`config.mk`:
```
export PLATFORM = asap7
export DESIGN_NAME = mc_power_ctrl
export DESIGN_NICKNAME = d
export VERILOG_FILES = /design/src/rtl/mc_power_pkg.sv /design/src/rtl/pwr_step_timer.sv /design/src/rtl/mc_power_ctrl.sv
export SDC_FILE = /design/constraint.sdc
export NUM_CORES = 1
export LEC_CHECK = 0
export BUFFER_PORTS_ARGS = -buffer_cell BUFx2_ASAP7_75t_R
export CORE_MARGIN = 2
export CORE_UTILIZATION = 57
export CORNER = BC
export DETAILED_ROUTE_END_ITERATION = 16
export HOLD_SLACK_MARGIN = 6.0
export PLACE_DENSITY = 0.84
export SYNTH_ARGS = -nofsm -noshare
export SYNTH_HDL_FRONTEND = slang
export SYNTH_SLANG_ARGS = --single-unit
```
`constraint.sdc`:
```
# times in ps, capacitances in fF
create_clock -name clk -period 415 [get_ports clk]
set_clock_uncertainty 15 [all_clocks]
set_input_delay 83 -clock clk [delete_from_list [all_inputs] [get_ports clk]]
set_output_delay 83 -clock clk [all_outputs]
set_load 1 [all_outputs]
```
`src/rtl/mc_power_pkg.sv`:
```
// Shared types and constants for the memory-controller power sequencer.
package mc_power_pkg;

   localparam int CNT_W           = 8;
   localparam int SAVE_CYC_DEF    = 2;
   localparam int RESTORE_CYC_DEF = 2;
   localparam int STEP_CYC_DEF    = 1;
   localparam int ACK_TIMEOUT_DEF = 16;

   typedef enum logic [3:0] {
      ST_ON       = 4'd0,
      ST_SAVE     = 4'd1,
      ST_ISO_ON   = 4'd2,
      ST_CLK_OFF  = 4'd3,
      ST_PWR_OFF  = 4'd4,
      ST_SRAM_OFF = 4'd5,
      ST_OFF      = 4'd6,
      ST_SRAM_ON  = 4'd7,
      ST_PWR_ON   = 4'd8,
      ST_CLK_ON   = 4'd9,
      ST_RESTORE  = 4'd10,
      ST_ISO_OFF  = 4'd11,
      ST_ERR      = 4'd12
   } pwr_state_t;

   typedef struct packed {
      logic pwr;
      logic save;
      logic restore;
      logic iso;
      logic clk_gate;
      logic sram;
   } dom_ctrl_t;

   localparam dom_ctrl_t CTRL_RST = '{pwr: 1'b1, save: 1'b0, restore: 1'b0,
                                      iso: 1'b0, clk_gate: 1'b1, sram: 1'b0};

   // A count of N cycles loads N-1: the entry edge is the first cycle.
   function automatic logic [CNT_W-1:0] cyc_load(input int unsigned cyc);
      return CNT_W'(cyc - 1);
   endfunction

endpackage

```
`src/rtl/pwr_step_timer.sv`:
```
// Loadable down-counter; done while the count sits at zero.
module pwr_step_timer
   import mc_power_pkg::*;
(
   input  logic             clk,
   input  logic             rstn,
   input  logic             load,
   input  logic [CNT_W-1:0] load_val,
   output logic             done
);

   logic [CNT_W-1:0] cnt;

   // Load on request, otherwise count down and stick at zero.
   always_ff @(posedge clk or negedge rstn) begin
      if (!rstn) begin
         cnt <= '0;
      end else if (load) begin
         cnt <= load_val;
      end else if (cnt != '0) begin
         cnt <= cnt - 1'b1;
      end
   end

   assign done = (cnt == '0);

endmodule

```
`src/rtl/mc_power_ctrl.sv`:
```
// Memory-controller power-domain sequencer (always-on domain).
//
// state    | meaning
// ON       | domain powered and running, waiting for pd_req
// SAVE     | retention save strobe high
// ISO_ON   | outputs clamped
// CLK_OFF  | controller clock stopped
// PWR_OFF  | supply removed, waiting for ack low
// SRAM_OFF | SRAM powered down
// OFF      | domain fully off, waiting for pu_req
// SRAM_ON  | SRAM powered back up
// PWR_ON   | supply restored, waiting for ack high
// CLK_ON   | controller clock running again
// RESTORE  | retention restore strobe high
// ISO_OFF  | clamps released
// ERR      | ack timeout, outputs frozen until reset
module mc_power_ctrl
   import mc_power_pkg::*;
#(
   parameter int SAVE_CYC    = SAVE_CYC_DEF,
   parameter int RESTORE_CYC = RESTORE_CYC_DEF,
   parameter int STEP_CYC    = STEP_CYC_DEF,
   parameter int ACK_TIMEOUT = ACK_TIMEOUT_DEF
)(
   input  logic clk,
   input  logic rstn,
   input  logic pd_req,
   input  logic pu_req,
   input  logic sram_pd_en,
   input  logic mc_pwr_ack,
   output logic mc_pwr,
   output logic mc_save,
   output logic mc_restore,
   output logic mc_iso,
   output logic mc_clk_gate,
   output logic sram_pwr,
   output logic busy,
   output logic off,
   output logic err
);

   pwr_state_t       state, state_nxt;
   dom_ctrl_t        ctrl, ctrl_nxt;
   logic             sram_lat;
   logic             tmr_load, tmr_done;
   logic [CNT_W-1:0] tmr_val;

   // Sequencing: dwell states leave on timer done, ack states on ack level.
   always_comb begin
      state_nxt = state;
      case (state)
         ST_ON:       if (pd_req)   state_nxt = ST_SAVE;
         ST_SAVE:     if (tmr_done) state_nxt = ST_ISO_ON;
         ST_ISO_ON:   if (tmr_done) state_nxt = ST_CLK_OFF;
         ST_CLK_OFF:  if (tmr_done) state_nxt = ST_PWR_OFF;
         ST_PWR_OFF: begin
            if (!mc_pwr_ack)   state_nxt = sram_lat ? ST_SRAM_OFF : ST_OFF;
            else if (tmr_done) state_nxt = ST_ERR;
         end
         ST_SRAM_OFF: if (tmr_done) state_nxt = ST_OFF;
         ST_OFF:      if (pu_req)   state_nxt = sram_lat ? ST_SRAM_ON : ST_PWR_ON;
         ST_SRAM_ON:  if (tmr_done) state_nxt = ST_PWR_ON;
         ST_PWR_ON: begin
            if (mc_pwr_ack)    state_nxt = ST_CLK_ON;
            else if (tmr_done) state_nxt = ST_ERR;
         end
         ST_CLK_ON:   if (tmr_done) state_nxt = ST_RESTORE;
         ST_RESTORE:  if (tmr_done) state_nxt = ST_ISO_OFF;
         ST_ISO_OFF:  if (tmr_done) state_nxt = ST_ON;
         ST_ERR:      state_nxt = ST_ERR;
         default:     state_nxt = ST_ON;
      endcase
   end

   // Timer reload value for the state being entered.
   always_comb begin
      tmr_val = '0;
      case (state_nxt)
         ST_SAVE:                tmr_val = cyc_load(SAVE_CYC);
         ST_RESTORE:             tmr_val = cyc_load(RESTORE_CYC);
         ST_PWR_OFF, ST_PWR_ON:  tmr_val = cyc_load(ACK_TIMEOUT);
         ST_ISO_ON, ST_CLK_OFF, ST_SRAM_OFF,
         ST_SRAM_ON, ST_CLK_ON, ST_ISO_OFF:
                                 tmr_val = cyc_load(STEP_CYC);
         default:                tmr_val = '0;
      endcase
   end

   assign tmr_load = (state_nxt != state);

   pwr_step_timer u_timer (
      .clk      (clk),
      .rstn     (rstn),
      .load     (tmr_load),
      .load_val (tmr_val),
      .done     (tmr_done)
   );

   // Controls are cumulative: each state touches only its own control.
   always_comb begin
      ctrl_nxt = ctrl;
      case (state_nxt)
         ST_SAVE:     ctrl_nxt.save = 1'b1;
         ST_ISO_ON: begin
            ctrl_nxt.save = 1'b0;
            ctrl_nxt.iso  = 1'b1;
         end
         ST_CLK_OFF:  ctrl_nxt.clk_gate = 1'b0;
         ST_PWR_OFF:  ctrl_nxt.pwr      = 1'b0;
         ST_SRAM_OFF: ctrl_nxt.sram     = 1'b1;
         ST_SRAM_ON:  ctrl_nxt.sram     = 1'b0;
         ST_PWR_ON:   ctrl_nxt.pwr      = 1'b1;
         ST_CLK_ON:   ctrl_nxt.clk_gate = 1'b1;
         ST_RESTORE:  ctrl_nxt.restore  = 1'b1;
         ST_ISO_OFF: begin
            ctrl_nxt.restore = 1'b0;
            ctrl_nxt.iso     = 1'b0;
         end
         default:     ctrl_nxt = ctrl;
      endcase
   end

   // State and registered outputs, decoded from the next state.
   always_ff @(posedge clk or negedge rstn) begin
      if (!rstn) begin
         state <= ST_ON;
         ctrl  <= CTRL_RST;
         busy  <= 1'b0;
         off   <= 1'b0;
         err   <= 1'b0;
      end else begin
         state <= state_nxt;
         ctrl  <= ctrl_nxt;
         busy  <= !(state_nxt inside {ST_ON, ST_OFF, ST_ERR});
         off   <= (state_nxt == ST_OFF);
         err   <= (state_nxt == ST_ERR);
      end
   end

   // SRAM power-down choice is captured once, when leaving ON.
   always_ff @(posedge clk or negedge rstn) begin
      if (!rstn) begin
         sram_lat <= 1'b0;
      end else if (state == ST_ON && pd_req) begin
         sram_lat <= sram_pd_en;
      end
   end

   assign mc_pwr      = ctrl.pwr;
   assign mc_save     = ctrl.save;
   assign mc_restore  = ctrl.restore;
   assign mc_iso      = ctrl.iso;
   assign mc_clk_gate = ctrl.clk_gate;
   assign sram_pwr    = ctrl.sram;

endmodule

```
== Yosys cells after proc, flatten, opt, wreduce, memory -nomap -nowiden ==
Memories as Yosys holds them, arrays and structs flattened.
Cells that the tools add are included.

* Register bits after elaboration: 22
* ROM bits: 64
* Bits of input ports: 6
* Output and inout port bits: 9
* Memories kept: 1

* Add/sub/neg operators: 1
* Eq/ne operators: 25
* Multiplexer cells: 24
* Reduce and logical (&&, ||, !) cells: 14

{| class="wikitable"
|+ Memory list
! memory !! depth !! width !! rd ports !! clocked after memory_dff !! wr ports !! line !! RTL
|-
| (no name shown) || 16 || 4 || 1 || 0 || 0 || mc_power_ctrl.sv:78 || <nowiki>case (state_nxt)</nowiki>
|}

{| class="wikitable"
|+ Operator list
! kind !! count
|-
| 4-bit 2-to-1 mux || 14
|-
| 4-bit case mux with 13 select lines || 1
|-
| 4-bit equality test, second input constant || 10
|-
| 4-bit by 3-bit equality test with 1-bit output, second input constant || 8
|-
| 4-bit by 2-bit equality test with 1-bit output, second input constant || 4
|-
| 8-bit 2-to-1 mux || 2
|-
| 2-bit nonzero test || 7
|-
| 1-bit case mux with 2 select lines || 6
|-
| 4-bit by 1-bit equality test with 1-bit output, second input constant || 2
|-
| 4-bit zero test || 2
|-
| 8-bit zero test || 1
|-
| 8-bit nonzero test || 1
|-
| 8-bit by 1-bit subtractor with 8-bit output, second input constant || 1
|-
| 4-bit != test || 1
|-
| 3-bit nonzero test || 1
|-
| 2-bit 2-to-1 mux || 1
|-
| 1-bit logical AND || 1
|-
| 1-bit zero test || 1
|}

== Depth between registers and ports, before layout ==
Gate-level depths: netlist of run 1.

* Word-level depth: 7
* Depth in mapped cells: 9
* Depth with buffers taken out: 8

== Cells and area by module ==
Synthesis of run 1 repeated with hierarchy kept, for this count alone.

* Cell total of the unflattened synthesis: 164
* Area, all modules: 23.066 um^2

{| class="wikitable"
|+ Modules (own cells, without submodules)
! module !! instances !! cells an instance !! area each (um^2) !! seq. area each (um^2)
|-
| mc_power_ctrl || 1 || 120 || 15.790 || 5.307
|-
| pwr_step_timer || 1 || 44 || 7.275 || 3.033
|}

== Least setup slack after synthesis of run 1 ==
OpenSTA, ideal clock, no wires.

* Kind: input port to flip-flop
* Start: input mc_pwr_ack
* End: register u_timer.cnt[0]
* Setup time: 14.7 ps
* Arrival time: 237.8 ps
* Data required time: 385.3 ps
* Path slack: 147.4 ps
* Stages on the path: 6
* Cell sequence: AND5x1 -> AO221x1 -> AOI221x1 -> XNOR2x2 -> NOR2x2 -> OA31x2

* Longest elaborated chain between the ends: 4
* Elaborated cells on any way between the ends: 7
* Classes of those cells: eq/ne (1); mux (4); reduce/logical (1); memory (1)

{| class="wikitable"
|+ Ends and longest elaborated chain
! what !! line !! RTL
|-
| start, declared || mc_power_ctrl.sv:30 || <nowiki>input logic mc_pwr_ack,</nowiki>
|-
| 4-bit 2-to-1 mux, on equally long branches || mc_power_ctrl.sv:64, mc_power_ctrl.sv:57 ||
|-
| 4-bit case mux with 13 select lines (*) || mc_power_ctrl.sv:51 || <nowiki>case (state)</nowiki>
|-
| memory 16 x 4 bit / 4-bit != test (equally long branches) || -- ||
|-
| 8-bit 2-to-1 mux / 2-bit nonzero test (equally long branches) || -- ||
|-
| end signal, assigned || pwr_step_timer.sv:19 || <nowiki>cnt <= load_val;</nowiki>
|-
| end signal, assigned || pwr_step_timer.sv:21 || <nowiki>cnt <= cnt - 1'b1;</nowiki>
|-
| end, declared || pwr_step_timer.sv:12 || <nowiki>logic [CNT_W-1:0] cnt;</nowiki>
|}

Mark *: on every way between the ends. The rest lies on a longest branch, timed or not.
A chain may end at the register's enable or synchronous reset.

== Worst setup path in the final report of run 1 ==
* Start: register state[0]
* End: register u_timer.cnt[0]

* Longest elaborated chain between the ends: 5
* Elaborated cells on any way between the ends: 31
* Classes of those cells: eq/ne (13); mux (15); reduce/logical (2); memory (1)

{| class="wikitable"
|+ Ends and longest elaborated chain
! what !! line !! RTL
|-
| start, declared || mc_power_ctrl.sv:42 || <nowiki>pwr_state_t state, state_nxt;</nowiki>
|-
| start signal, assigned || mc_power_ctrl.sv:132 || <nowiki>state <= state_nxt;</nowiki>
|-
| 4-bit 2-to-1 mux || mc_power_ctrl.sv:58, mc_power_ctrl.sv:65 ||
|-
| 4-bit 2-to-1 mux, on equally long branches || mc_power_ctrl.sv:64, mc_power_ctrl.sv:57 ||
|-
| 4-bit case mux with 13 select lines || mc_power_ctrl.sv:51 ||
|-
| memory 16 x 4 bit / 4-bit != test (equally long branches) || -- ||
|-
| 8-bit 2-to-1 mux / 2-bit nonzero test (equally long branches) || -- ||
|}

Several ways; a longest one is shown, not always the timed one.

==> results.json, run 1 <==
{
  "status": "complete, no violations",
  "ant_nets": 0,
  "critical_path_arrival_ps": 333,
  "yosys_warnings": 1,
  "die_h_um": 10.5,
  "finalSetupViolations": 0,
  "fin_crit_ps": 324,
  "cp-end-kind": "flip-flop",
  "synth_cell_type_count": 41,
  "switchingPower_mw": 0.316,
  "grt_start_max_net_pins": 23,
  "cts_buffers": 3,
  "antennaDiodeCount": 0,
  "dp.cells": 245,
  "total_power_mw": 0.660,
  "synthCells": 172,
  "dr.first_iter.drc_count": 86,
  "rsz0062_at_grt": "no",
  "internal-power_mw": 0.345,
  "r2r_setup_slack_ps": 91,
  "ctsRootBufferMaster": "BUFx2",
  "finalHoldViolCount": 0,
  "clk_latency_ps": 37,
  "cts.sinks": 22,
  "die_w_um": 10.5,
  "final_nets": 210,
  "cts_tree": "built",
  "wl_per_cell_um": 1.78,
  "switching_share_pct": 47.8,
  "wl_m3_um": 254,
  "io_pins": 15,
  "routed_wl_um": 444,
  "synth-seq-cells": 22,
  "path_clk_slew_ps": 30,
  "start_util_pct": 60.4,
  "area_growth_pct": 10.4,
  "gp_congestion": 0.524,
  "h-tree-depth": 1,
  "finalMaxSlewViolations": 0,
  "crit_path_start_kind": "flip-flop",
  "setup_tns_ps": 0,
  "p_leak_nw": 13.5,
  "vias_per_cell": 7.04,
  "async_flop_share_pct": 100,
  "postCtsSetupRepairBufs": 0,
  "coreArea_um2": 39.6,
  "grtUsageTotal_pct": 4.88,
  "grt_pass1_wl_um": 714,
  "power.share.clock_pct": 5.6,
  "drive_gt1_share_pct": 34.5,
  "hp-class": "flip-flop to flip-flop",
  "syn_area_um2": 23.9,
  "grt_pass1_vias": 1589,
  "cts_resized": 0,
  "period_share_pct": 78.0,
  "timing.fmax_mhz": 3090,
  "place_hpwl_um": 345,
  "pwr-share-seq_pct": 23.8,
  "routed.top_layer": "M5",
  "die_area_um2": 110,
  "cp_max_fo": 20,
  "required_ps": 424,
  "ys.flop_type": "DFFASRHQNx1",
  "ys_seq_area_share_pct": 34.9,
  "synth_area_per_cell_um2": 0.139,
  "p_comb_share_pct": 70.6,
  "vdd_drop_max_v": 0.00627,
  "fin_cells": 249,
  "rows": 23,
  "numPortBuffers": 14,
  "dr.pass1.iters": 3,
  "num_vias": 1753,
  "cap_violations": 0,
  "ctsHoldBuffers": 0,
  "wl_m2_um": 140,
  "drc": 0,
  "m4_length_um": 39,
  "gr-total-overflow": 0,
  "power_density_mw_per_mm2": 25000,
  "worst_pin_slew_ps": 114,
  "relSlewSlack_pct": 64.5,
  "cts_max_path_buffers": 2,
  "crit_type": "flip-flop to flip-flop"
}
==> area by class of cell <==
type                       instances  area (µm²)
clock buffer                       3       0.219
clock inverter                     1      0.0729
fill                             218        13.2
inverter                          21        1.04
multi-input combinational        120        13.4
sequential                        22        8.34
tap                               46        1.34
tie                               22       0.962
timing repair buffer              14        1.02
==> sequential cells by signal (all words and copies together) (netlist names) <==
name,flops
busy,1
err,1
mc_clk_gate,1
mc_iso,1
mc_pwr,1
mc_restore,1
mc_save,1
off,1
sram_lat,1
sram_pwr,1
state,4
u_timer.cnt,8
==> power by group through the flow <==
stage	combinational (mW)	clock, mW	sequential (mW)
floorplan	0.465	0	0.132
global placement	0.454	0	0.158
detailed placement	0.464	0	0.159
CTS	0.465	0.0381	0.157
global route	0.483	0.0403	0.160
finish	0.466	0.0369	0.157
==> routing by layer <==
metal / vias up / GRT usage [%]
M1: 657 / -
M6: 0 / 0
M5: 0 / 1.24
M3: 121 / 11.2
M7: - / 0
M4: 20 / 1.35
M2: 955 / 9.62
==> critical path: stages (launching register included) <==
cell and delay [ps]:
DFFASRHQNx1 90, INVx1 36, AND4x1 25, OR3x2 25, AOI221x1 39, XNOR2x2 38
NOR2x2 16, OA31x2 25
==> final timing paths <==
| path | endpoint | cells past startpoint | start |
|---|---|---|---|
| setup / recovery | u_timer.cnt[0] | 7 | state[0] |
| hold reg to reg | mc_clk_gate | 1 | mc_clk_gate |
| max in group asynchronous | mc_pwr | 1 | rstn |
| hold / removal | mc_clk_gate | 1 | mc_clk_gate |
| min in group asynchronous | busy | 1 | rstn |
| setup reg to reg | u_timer.cnt[0] | 7 | state[0] |
==> stage by stage <==
step,setup WS [ps],hold WS (ps),cell area [µm²],utilization (%)
2_1_floorplan,147,26.7,24.8,-
3_3_place_gp,105,28.9,26.1,66.0
3_5_place_dp,99.0,28.2,26.1,66.0
4_1_cts,94.8,29.1,26.4,66.7
5_1_grt,81.2,29.9,26.4,66.7
6_report,91.5,29.3,26.4,66.7
==> logic make-up (layout without fill, tap and decap cells) <==
group           after synthesis  after routing  share of synthesized area [%]
other cells                   1             22                          0.183
simple gates                 68             68                           28.4
flops                        22             22                           34.9
xor+xnor                      6              6                           4.03
compound gates               46             46                           23.6
buf+inv                      29             39                           8.85
==> synth_stat cells (2+ instances only) <==
cell type    number  area share [%]
OR4x2             2            0.98
OR2x2             2            0.73
INVx1            17             3.1
BUFx6f            5             3.1
OR3x2             2            0.85
AND3x1            9             3.3
AOI21x1           4             2.0
OA21x2            9             3.8
NAND2x2           2             1.2
AND2x2           12             4.4
NAND3x1           2             1.3
OAI21x1           3             1.5
AOI22x1           2             1.2
NAND2x1           6             2.2
AO21x1           11             4.0
AND4x2            4             2.0
AO221x1           2             1.2
XNOR2x2           4             2.7
AND5x1            4             2.0
NOR2x1            8             2.9
AO21x2            3             1.3
XOR2x2            2             1.3
DFFASRHQNx1      22              35
AND4x1            7             3.0
OR3x1             4             1.5
INVx2             2            0.49
AOI221x1          3             2.6
AO32x1            4             2.0
BUFx4f            3             1.5
==> layout by cell type, fill, tap and decap left out, types with 3 or more instances in the layout <==
| cell | synthesis | final |
|---|---|---|
| DFFASRHQNx1 | 22 | 22 |
| TIEHIx1 | 1 | 22 |
| INVx1 | 17 | 17 |
| BUFx2 | 0 | 17 |
| AND2x2 | 12 | 12 |
| AO21x1 | 11 | 11 |
| AND3x1 | 9 | 9 |
| OA21x2 | 9 | 9 |
| NOR2x1 | 8 | 8 |
| AND4x1 | 7 | 7 |
| NAND2x1 | 6 | 6 |
| AND5x1 | 4 | 4 |
| AND4x2 | 4 | 4 |
| AO32x1 | 4 | 4 |
| OR3x1 | 4 | 4 |
| AOI21x1 | 4 | 4 |
| XNOR2x2 | 4 | 4 |
| OAI21x1 | 3 | 3 |
| AOI221x1 | 3 | 3 |
| AO21x2 | 3 | 3 |
Note: power is estimated with default switching activity, not from simulation.
==> run 2: changes to the inputs <==
Settings changed: ABC_AREA set to 1, PLACE_DENSITY 0.84 to 0.83.
Clock period 415 ps to 330 ps, I/O delays scaled along.
==> run 2 against run 1 <==
Worst hold slack worse by 8.7 ps. Combinational power is 72% higher. Final area is 30% higher. Clock power is 13% higher. Clock-buffer cell count stayed put. Routed wire length is 20% higher. Maximum frequency is 11% higher. Non-clock buffer count is 1 higher. Via count is 16% higher. Sequential power is 18% higher. Critical path type unchanged. Largest cell class unchanged.
==> results.json, run 2 <==
{
  "critical_path_arrival_ps": 301,
  "synth-seq-cells": 22,
  "cap_violations": 0,
  "finalInstanceArea_um2": 34.3,
  "status": "complete, no violations",
  "crit_type": "flip-flop to flip-flop",
  "ys.flop_type": "DFFASRHQNx1",
  "die_area_um2": 130,
  "grt_pass1_wl_um": 913,
  "h-tree-depth": 1,
  "fin_crit_ps": 293,
  "reg2regPathDepth": 11,
  "r2r-start": "state[2]",
  "crit_path_start_kind": "flip-flop",
  "ctsHoldBuffers": 0,
  "dr.first_iter.drc_count": 61,
  "whs_ps": 20.7,
  "placed_area_um2": 34.1,
  "largest_register": "u_timer.cnt",
  "clk_latency_ps": 35,
  "path_buf_inv": 2,
  "ant_nets": 0,
  "p_leak_nw": 18.3,
  "layout_commonest_cell": "NAND2x1",
  "cp_cell_sequence": "INVx3, NAND2x2, NOR2x2, NAND2x2, NAND3x1, INVx1, NAND2x1, NAND2x1, OAI21x1, NOR2x2, AND3x1",
  "numPortBuffers": 14,
  "start_util_pct": 60.6,
  "async_flop_share_pct": 100,
  "worst_pin_slew_ps": 75.4,
  "drc": 0,
  "timing.fmax_mhz": 3420,
  "power_density_mw_per_mm2": 30000,
  "synth_common_cells": "NAND2x1 (36), INVx1 (35), NOR2x1 (34)",
  "period_share_pct": 88.7,
  "io_pins": 15,
  "syn_area_um2": 31.2,
  "finalSetupViolations": 0,
  "synth_area_leader_cell": "DFFASRHQNx1",
  "crit_family": "simple AND/OR/NAND/NOR gates",
  "routed.top_layer": "M5",
  "finalHoldViolCount": 0,
  "cts_max_path_buffers": 2,
  "synth_area_per_cell_um2": 0.127,
  "top_regs": "u_timer.cnt: 8 flops, state: 4 flops",
  "yosys_warnings": 1,
  "yosysMostFrequentCell": "NAND2x1",
  "r2r_setup_slack_ps": 37,
  "cts_resized": 0,
  "synthCells": 245,
  "reg2reg_to": "u_timer.cnt[4]",
  "ctsRootBufferMaster": "BUFx2",
  "pre_cts_slack_ps": 43.6,
  "hp-class": "primary input to async pin",
  "finalMaxSlewViolations": 0,
  "relSlewSlack_pct": 76.4,
  "grt_pass1_vias": 1900,
  "cp_max_fo": 6,
  "utilization_pct": 66.5,
  "slowest_delay_ps": 71,
  "rsz0062_at_grt": "no",
  "drive_gt1_share_pct": 23.7,
  "mostFrequentLayoutCells": "NAND2x1 (36), INVx1 (35), NOR2x1 (34), DFFASRHQNx1 (22), TIEHIx1 (22)",
  "fin_ws_ps": 37.4,
  "grt_start_max_net_pins": 23,
  "cp-end-kind": "flip-flop",
  "ys_seq_area_share_pct": 26.7,
  "largest_reg_flops": 8,
  "synth_cell_type_count": 30,
  "antennaDiodeCount": 0,
  "cts.sinks": 22,
  "num_vias": 2027,
  "routed_wl_um": 535,
  "m4_length_um": 44,
  "vdd_drop_max_v": 0.00623,
  "cts_buffers": 3,
  "area_growth_pct": 9.76,
  "path_clk_slew_ps": 26,
  "multi_input_area_um2": 19.9,
  "gr-total-overflow": 0,
  "place_hpwl_um": 452,
  "nFillCells": 282,
  "die_w_um": 11.4,
  "cpMaxStageDelayCell": "DFFASRHQNx1",
  "regArea_um2": 8.34,
  "required_ps": 338,
  "wl_per_cell_um": 1.62,
  "wl_m3_um": 291,
  "coreArea_um2": 51.6,
  "cts_tree": "built",
  "gp_congestion": 0.560,
  "synth_top_area_share_pct": 26.7,
  "rows": 26,
  "vias_per_cell": 6.12,
  "wl_m2_um": 187,
  "grtUsageTotal_pct": 5.21,
  "dr.pass1.iters": 4,
  "setup_tns_ps": 0,
  "final_nets": 287,
  "postCtsSetupRepairBufs": 0,
  "synthTopCellsByArea": "DFFASRHQNx1 (27%), NAND2x1 (10%), NOR2x1 (9.5%)",
  "die_h_um": 11.4
}
-- run 2: cell types whose count changed after synthesis, moves of 11 or more --
cell / before / now
NAND2x1: 6 / 36
INVx1: 17 / 35
NOR2x1: 8 / 34
OAI21x1: 3 / 14
AOI21x1: 4 / 17
NOR2x2: 1 / 13
-- run 2: cells by family after synthesis --
group,count (synthesis),share of synthesized area (%)
buf+inv,49,9.43
simple gates,123,44.4
flops,22,26.7
other cells,1,0.140
compound gates,45,16.7
xor+xnor,5,2.61
-- run 2: stage by stage --
step                      power [mW]  std cells
final                           1.03        331
after global routing            1.07        331
after CTS                       1.03        331
after detailed placement       0.991        328
after global placement         0.982        328
after floorplan                0.922        266
-- run 2: layout make-up --
cell class	instances	area share, %
multi-input combinational	173	58.1
clock buffer	3	0.638
tap	52	4.42
inverter	44	6.51
sequential	22	24.3
tie	22	2.81
timing repair buffer	15	3.23
-- run 2: worst max path at each step --
stage                         from             end  slack [ps]  cells after the start
floorplan           u_timer.cnt[4]  u_timer.cnt[1]          69                     10
global placement          state[2]  u_timer.cnt[4]          46                     11
detailed placement        state[2]  u_timer.cnt[7]          44                     11
CTS                       state[2]  u_timer.cnt[4]          40                     11
global route              state[2]  u_timer.cnt[7]          27                     11
finish                    state[2]  u_timer.cnt[4]          37                     11
-- run 2: per-layer routing --
layer | up-vias | GRT usage, %
M1 | 807 | -
M2 | 1117 | 11.2
M3 | 89 | 11.1
M4 | 14 | 1.61
M5 | 0 | 1.13
M6 | 0 | 0
M7 | - | 0
-- run 2: report_power, final --
part           internal [mW]  switching (mW)
Sequential             0.143          0.0424
Combinational          0.263           0.539
Clock                 0.0125          0.0291
Total                  0.418           0.610
==> run 3: changes to the inputs <==
Settings changed: PLACE_DENSITY 0.83 to unset, PLACE_DENSITY_LB_ADDON set to 0.1.
==> run 3 against run 2 <==
Total power increased by 0.48%. Worst setup slack lost 1.7 ps. Via count shrank 0.25%. Clock-buffer cell count unchanged. Routed wire length decreased by 0.56%. Largest power group unchanged. Final area rose by 0.21%. Maximum frequency fell by 0.56%. Non-clock buffer count unchanged.
==> results.json, run 3 (synthesized netlist as in run 2, its figures left out) <==
{
  "cts.sinks": 22,
  "ctsRootBufferMaster": "BUFx2",
  "cp_max_fo": 6,
  "power_density_mw_per_mm2": 30100,
  "r2r_setup_slack_ps": 36,
  "reg2regPathDepth": 11,
  "slowest_delay_ps": 72,
  "top_regs": "u_timer.cnt: 8 flops, state: 4 flops",
  "final_nets": 287,
  "dr.pass1.iters": 3,
  "clk_latency_ps": 36,
  "crit_type": "flip-flop to flip-flop",
  "finalMaxSlewViolations": 0,
  "cpMaxStageDelayCell": "DFFASRHQNx1",
  "whs_ps": 19.3,
  "wl_per_cell_um": 1.60,
  "place_hpwl_um": 455,
  "routed_wl_um": 532,
  "path_clk_slew_ps": 30,
  "cts_max_path_buffers": 2,
  "status": "complete, no violations",
  "hp-class": "primary input to async pin",
  "die_w_um": 11.4,
  "drc": 0,
  "io_pins": 15,
  "cp_cell_sequence": "INVx3, NAND2x2, NOR2x2, NAND2x2, NAND3x1, INVx1, NAND2x1, NAND2x1, OAI21x1, NOR2x2, AND3x1",
  "drive_gt1_share_pct": 23.9,
  "worst_pin_slew_ps": 75.2,
  "crit_start": "state[2]",
  "rows": 26,
  "dr.first_iter.drc_count": 8,
  "critical_path_arrival_ps": 306,
  "h-tree-depth": 1,
  "cts_tree": "built",
  "cts_buffers": 3,
  "required_ps": 341,
  "largest_register": "u_timer.cnt",
  "coreArea_um2": 51.6,
  "setup_tns_ps": 0,
  "die_area_um2": 130,
  "grt_pass1_wl_um": 885,
  "period_share_pct": 89.2,
  "die_h_um": 11.4,
  "p_leak_nw": 18.3,
  "cp-end-kind": "flip-flop",
  "path_buf_inv": 2,
  "antennaDiodeCount": 0,
  "grt_start_max_net_pins": 23,
  "crit_family": "simple AND/OR/NAND/NOR gates",
  "ant_nets": 0,
  "finalSetupViolations": 0,
  "layout_commonest_cell": "NAND2x1",
  "grt_pass1_vias": 1879,
  "ctsHoldBuffers": 0,
  "crit_path_start_kind": "flip-flop",
  "largest_reg_flops": 8,
  "mostFrequentLayoutCells": "NAND2x1 (36), INVx1 (35), NOR2x1 (34), DFFASRHQNx1 (22), TIEHIx1 (22)",
  "vdd_drop_max_v": 0.00557,
  "relSlewSlack_pct": 76.5,
  "gr-total-overflow": 0,
  "gp_congestion": 0.550,
  "cap_violations": 0,
  "vias_per_cell": 6.09,
  "r2r-start": "state[2]",
  "fin_crit_ps": 294,
  "grtUsageTotal_pct": 5.00,
  "reg2reg_to": "u_timer.cnt[7]",
  "postCtsSetupRepairBufs": 0,
  "num_vias": 2022,
  "timing.fmax_mhz": 3400,
  "area_growth_pct": 9.99,
  "cts_resized": 0,
  "rsz0062_at_grt": "no",
  "numPortBuffers": 14,
  "finalHoldViolCount": 0,
  "start_util_pct": 60.6
}
run 3: changes by cell type in the layout (fill, tap and decap cells not counted):
| cell | change |
|---|---|
| INVx3 | +1 |
run 3: worst max-delay path by stage:
stage,slack [ps],depth (start not counted),endpoint
floorplan,69,10,u_timer.cnt[1]
global placement,40,11,u_timer.cnt[4]
detailed placement,40,11,u_timer.cnt[7]
CTS,37,11,u_timer.cnt[7]
global route,25,11,u_timer.cnt[7]
finish,36,11,u_timer.cnt[7]
run 3: worst register-to-register path: cells and delay by family, from the launching register on:
kind                   cells  stage delay [ps]
AOI/OAI and AO/OA          1               20
buffers and inverters      2               37
DFF                        1               72
and+or+nand+nor            8              140
run 3: final cells by class:
class | count | area, µm²
fill | 300 | 17.2
clock inverter | 1 | 0.0729
clock buffer | 3 | 0.219
timing repair buffer | 15 | 1.11
tap | 52 | 1.52
tie | 22 | 0.962
inverter | 44 | 2.23
sequential | 22 | 8.34
multi-input combinational | 173 | 19.9
run 3: layer usage:
| layer | share of wire, % | GRT usage, % | wire length [µm] |
|---|---|---|---|
| M5 | 2.1 | 0.797 | 11 |
| M7 | 0 | 0 | 0 |
| M6 | 0 | 0 | 0 |
| M4 | 6.8 | 1.37 | 36 |
| M3 | 54 | 11.0 | 287 |
| M2 | 37 | 10.7 | 196 |
run 3: power by group:
group | internal, mW | switching [mW] | leakage [nW]
clock network | 0.0142 | 0.0326 | 0.179
logic | 0.263 | 0.538 | 15.7
registers | 0.143 | 0.0426 | 2.44
run 3: per-stage QoR:
| step | util (%) | setup slack (ps) | area, µm² | power, mW | instances |
|---|---|---|---|---|---|
| after global routing | 66.6 | 25.3 | 34.4 | 1.07 | 332 |
| after global placement | 66.1 | 40.4 | 34.1 | 0.987 | 328 |
| after floorplan | - | 69.1 | 32.1 | 0.922 | 266 |
| final | 66.6 | 35.7 | 34.4 | 1.03 | 332 |
| after CTS | 66.6 | 37.4 | 34.4 | 1.04 | 332 |
| after detailed placement | 66.1 | 40.0 | 34.1 | 0.989 | 328 |
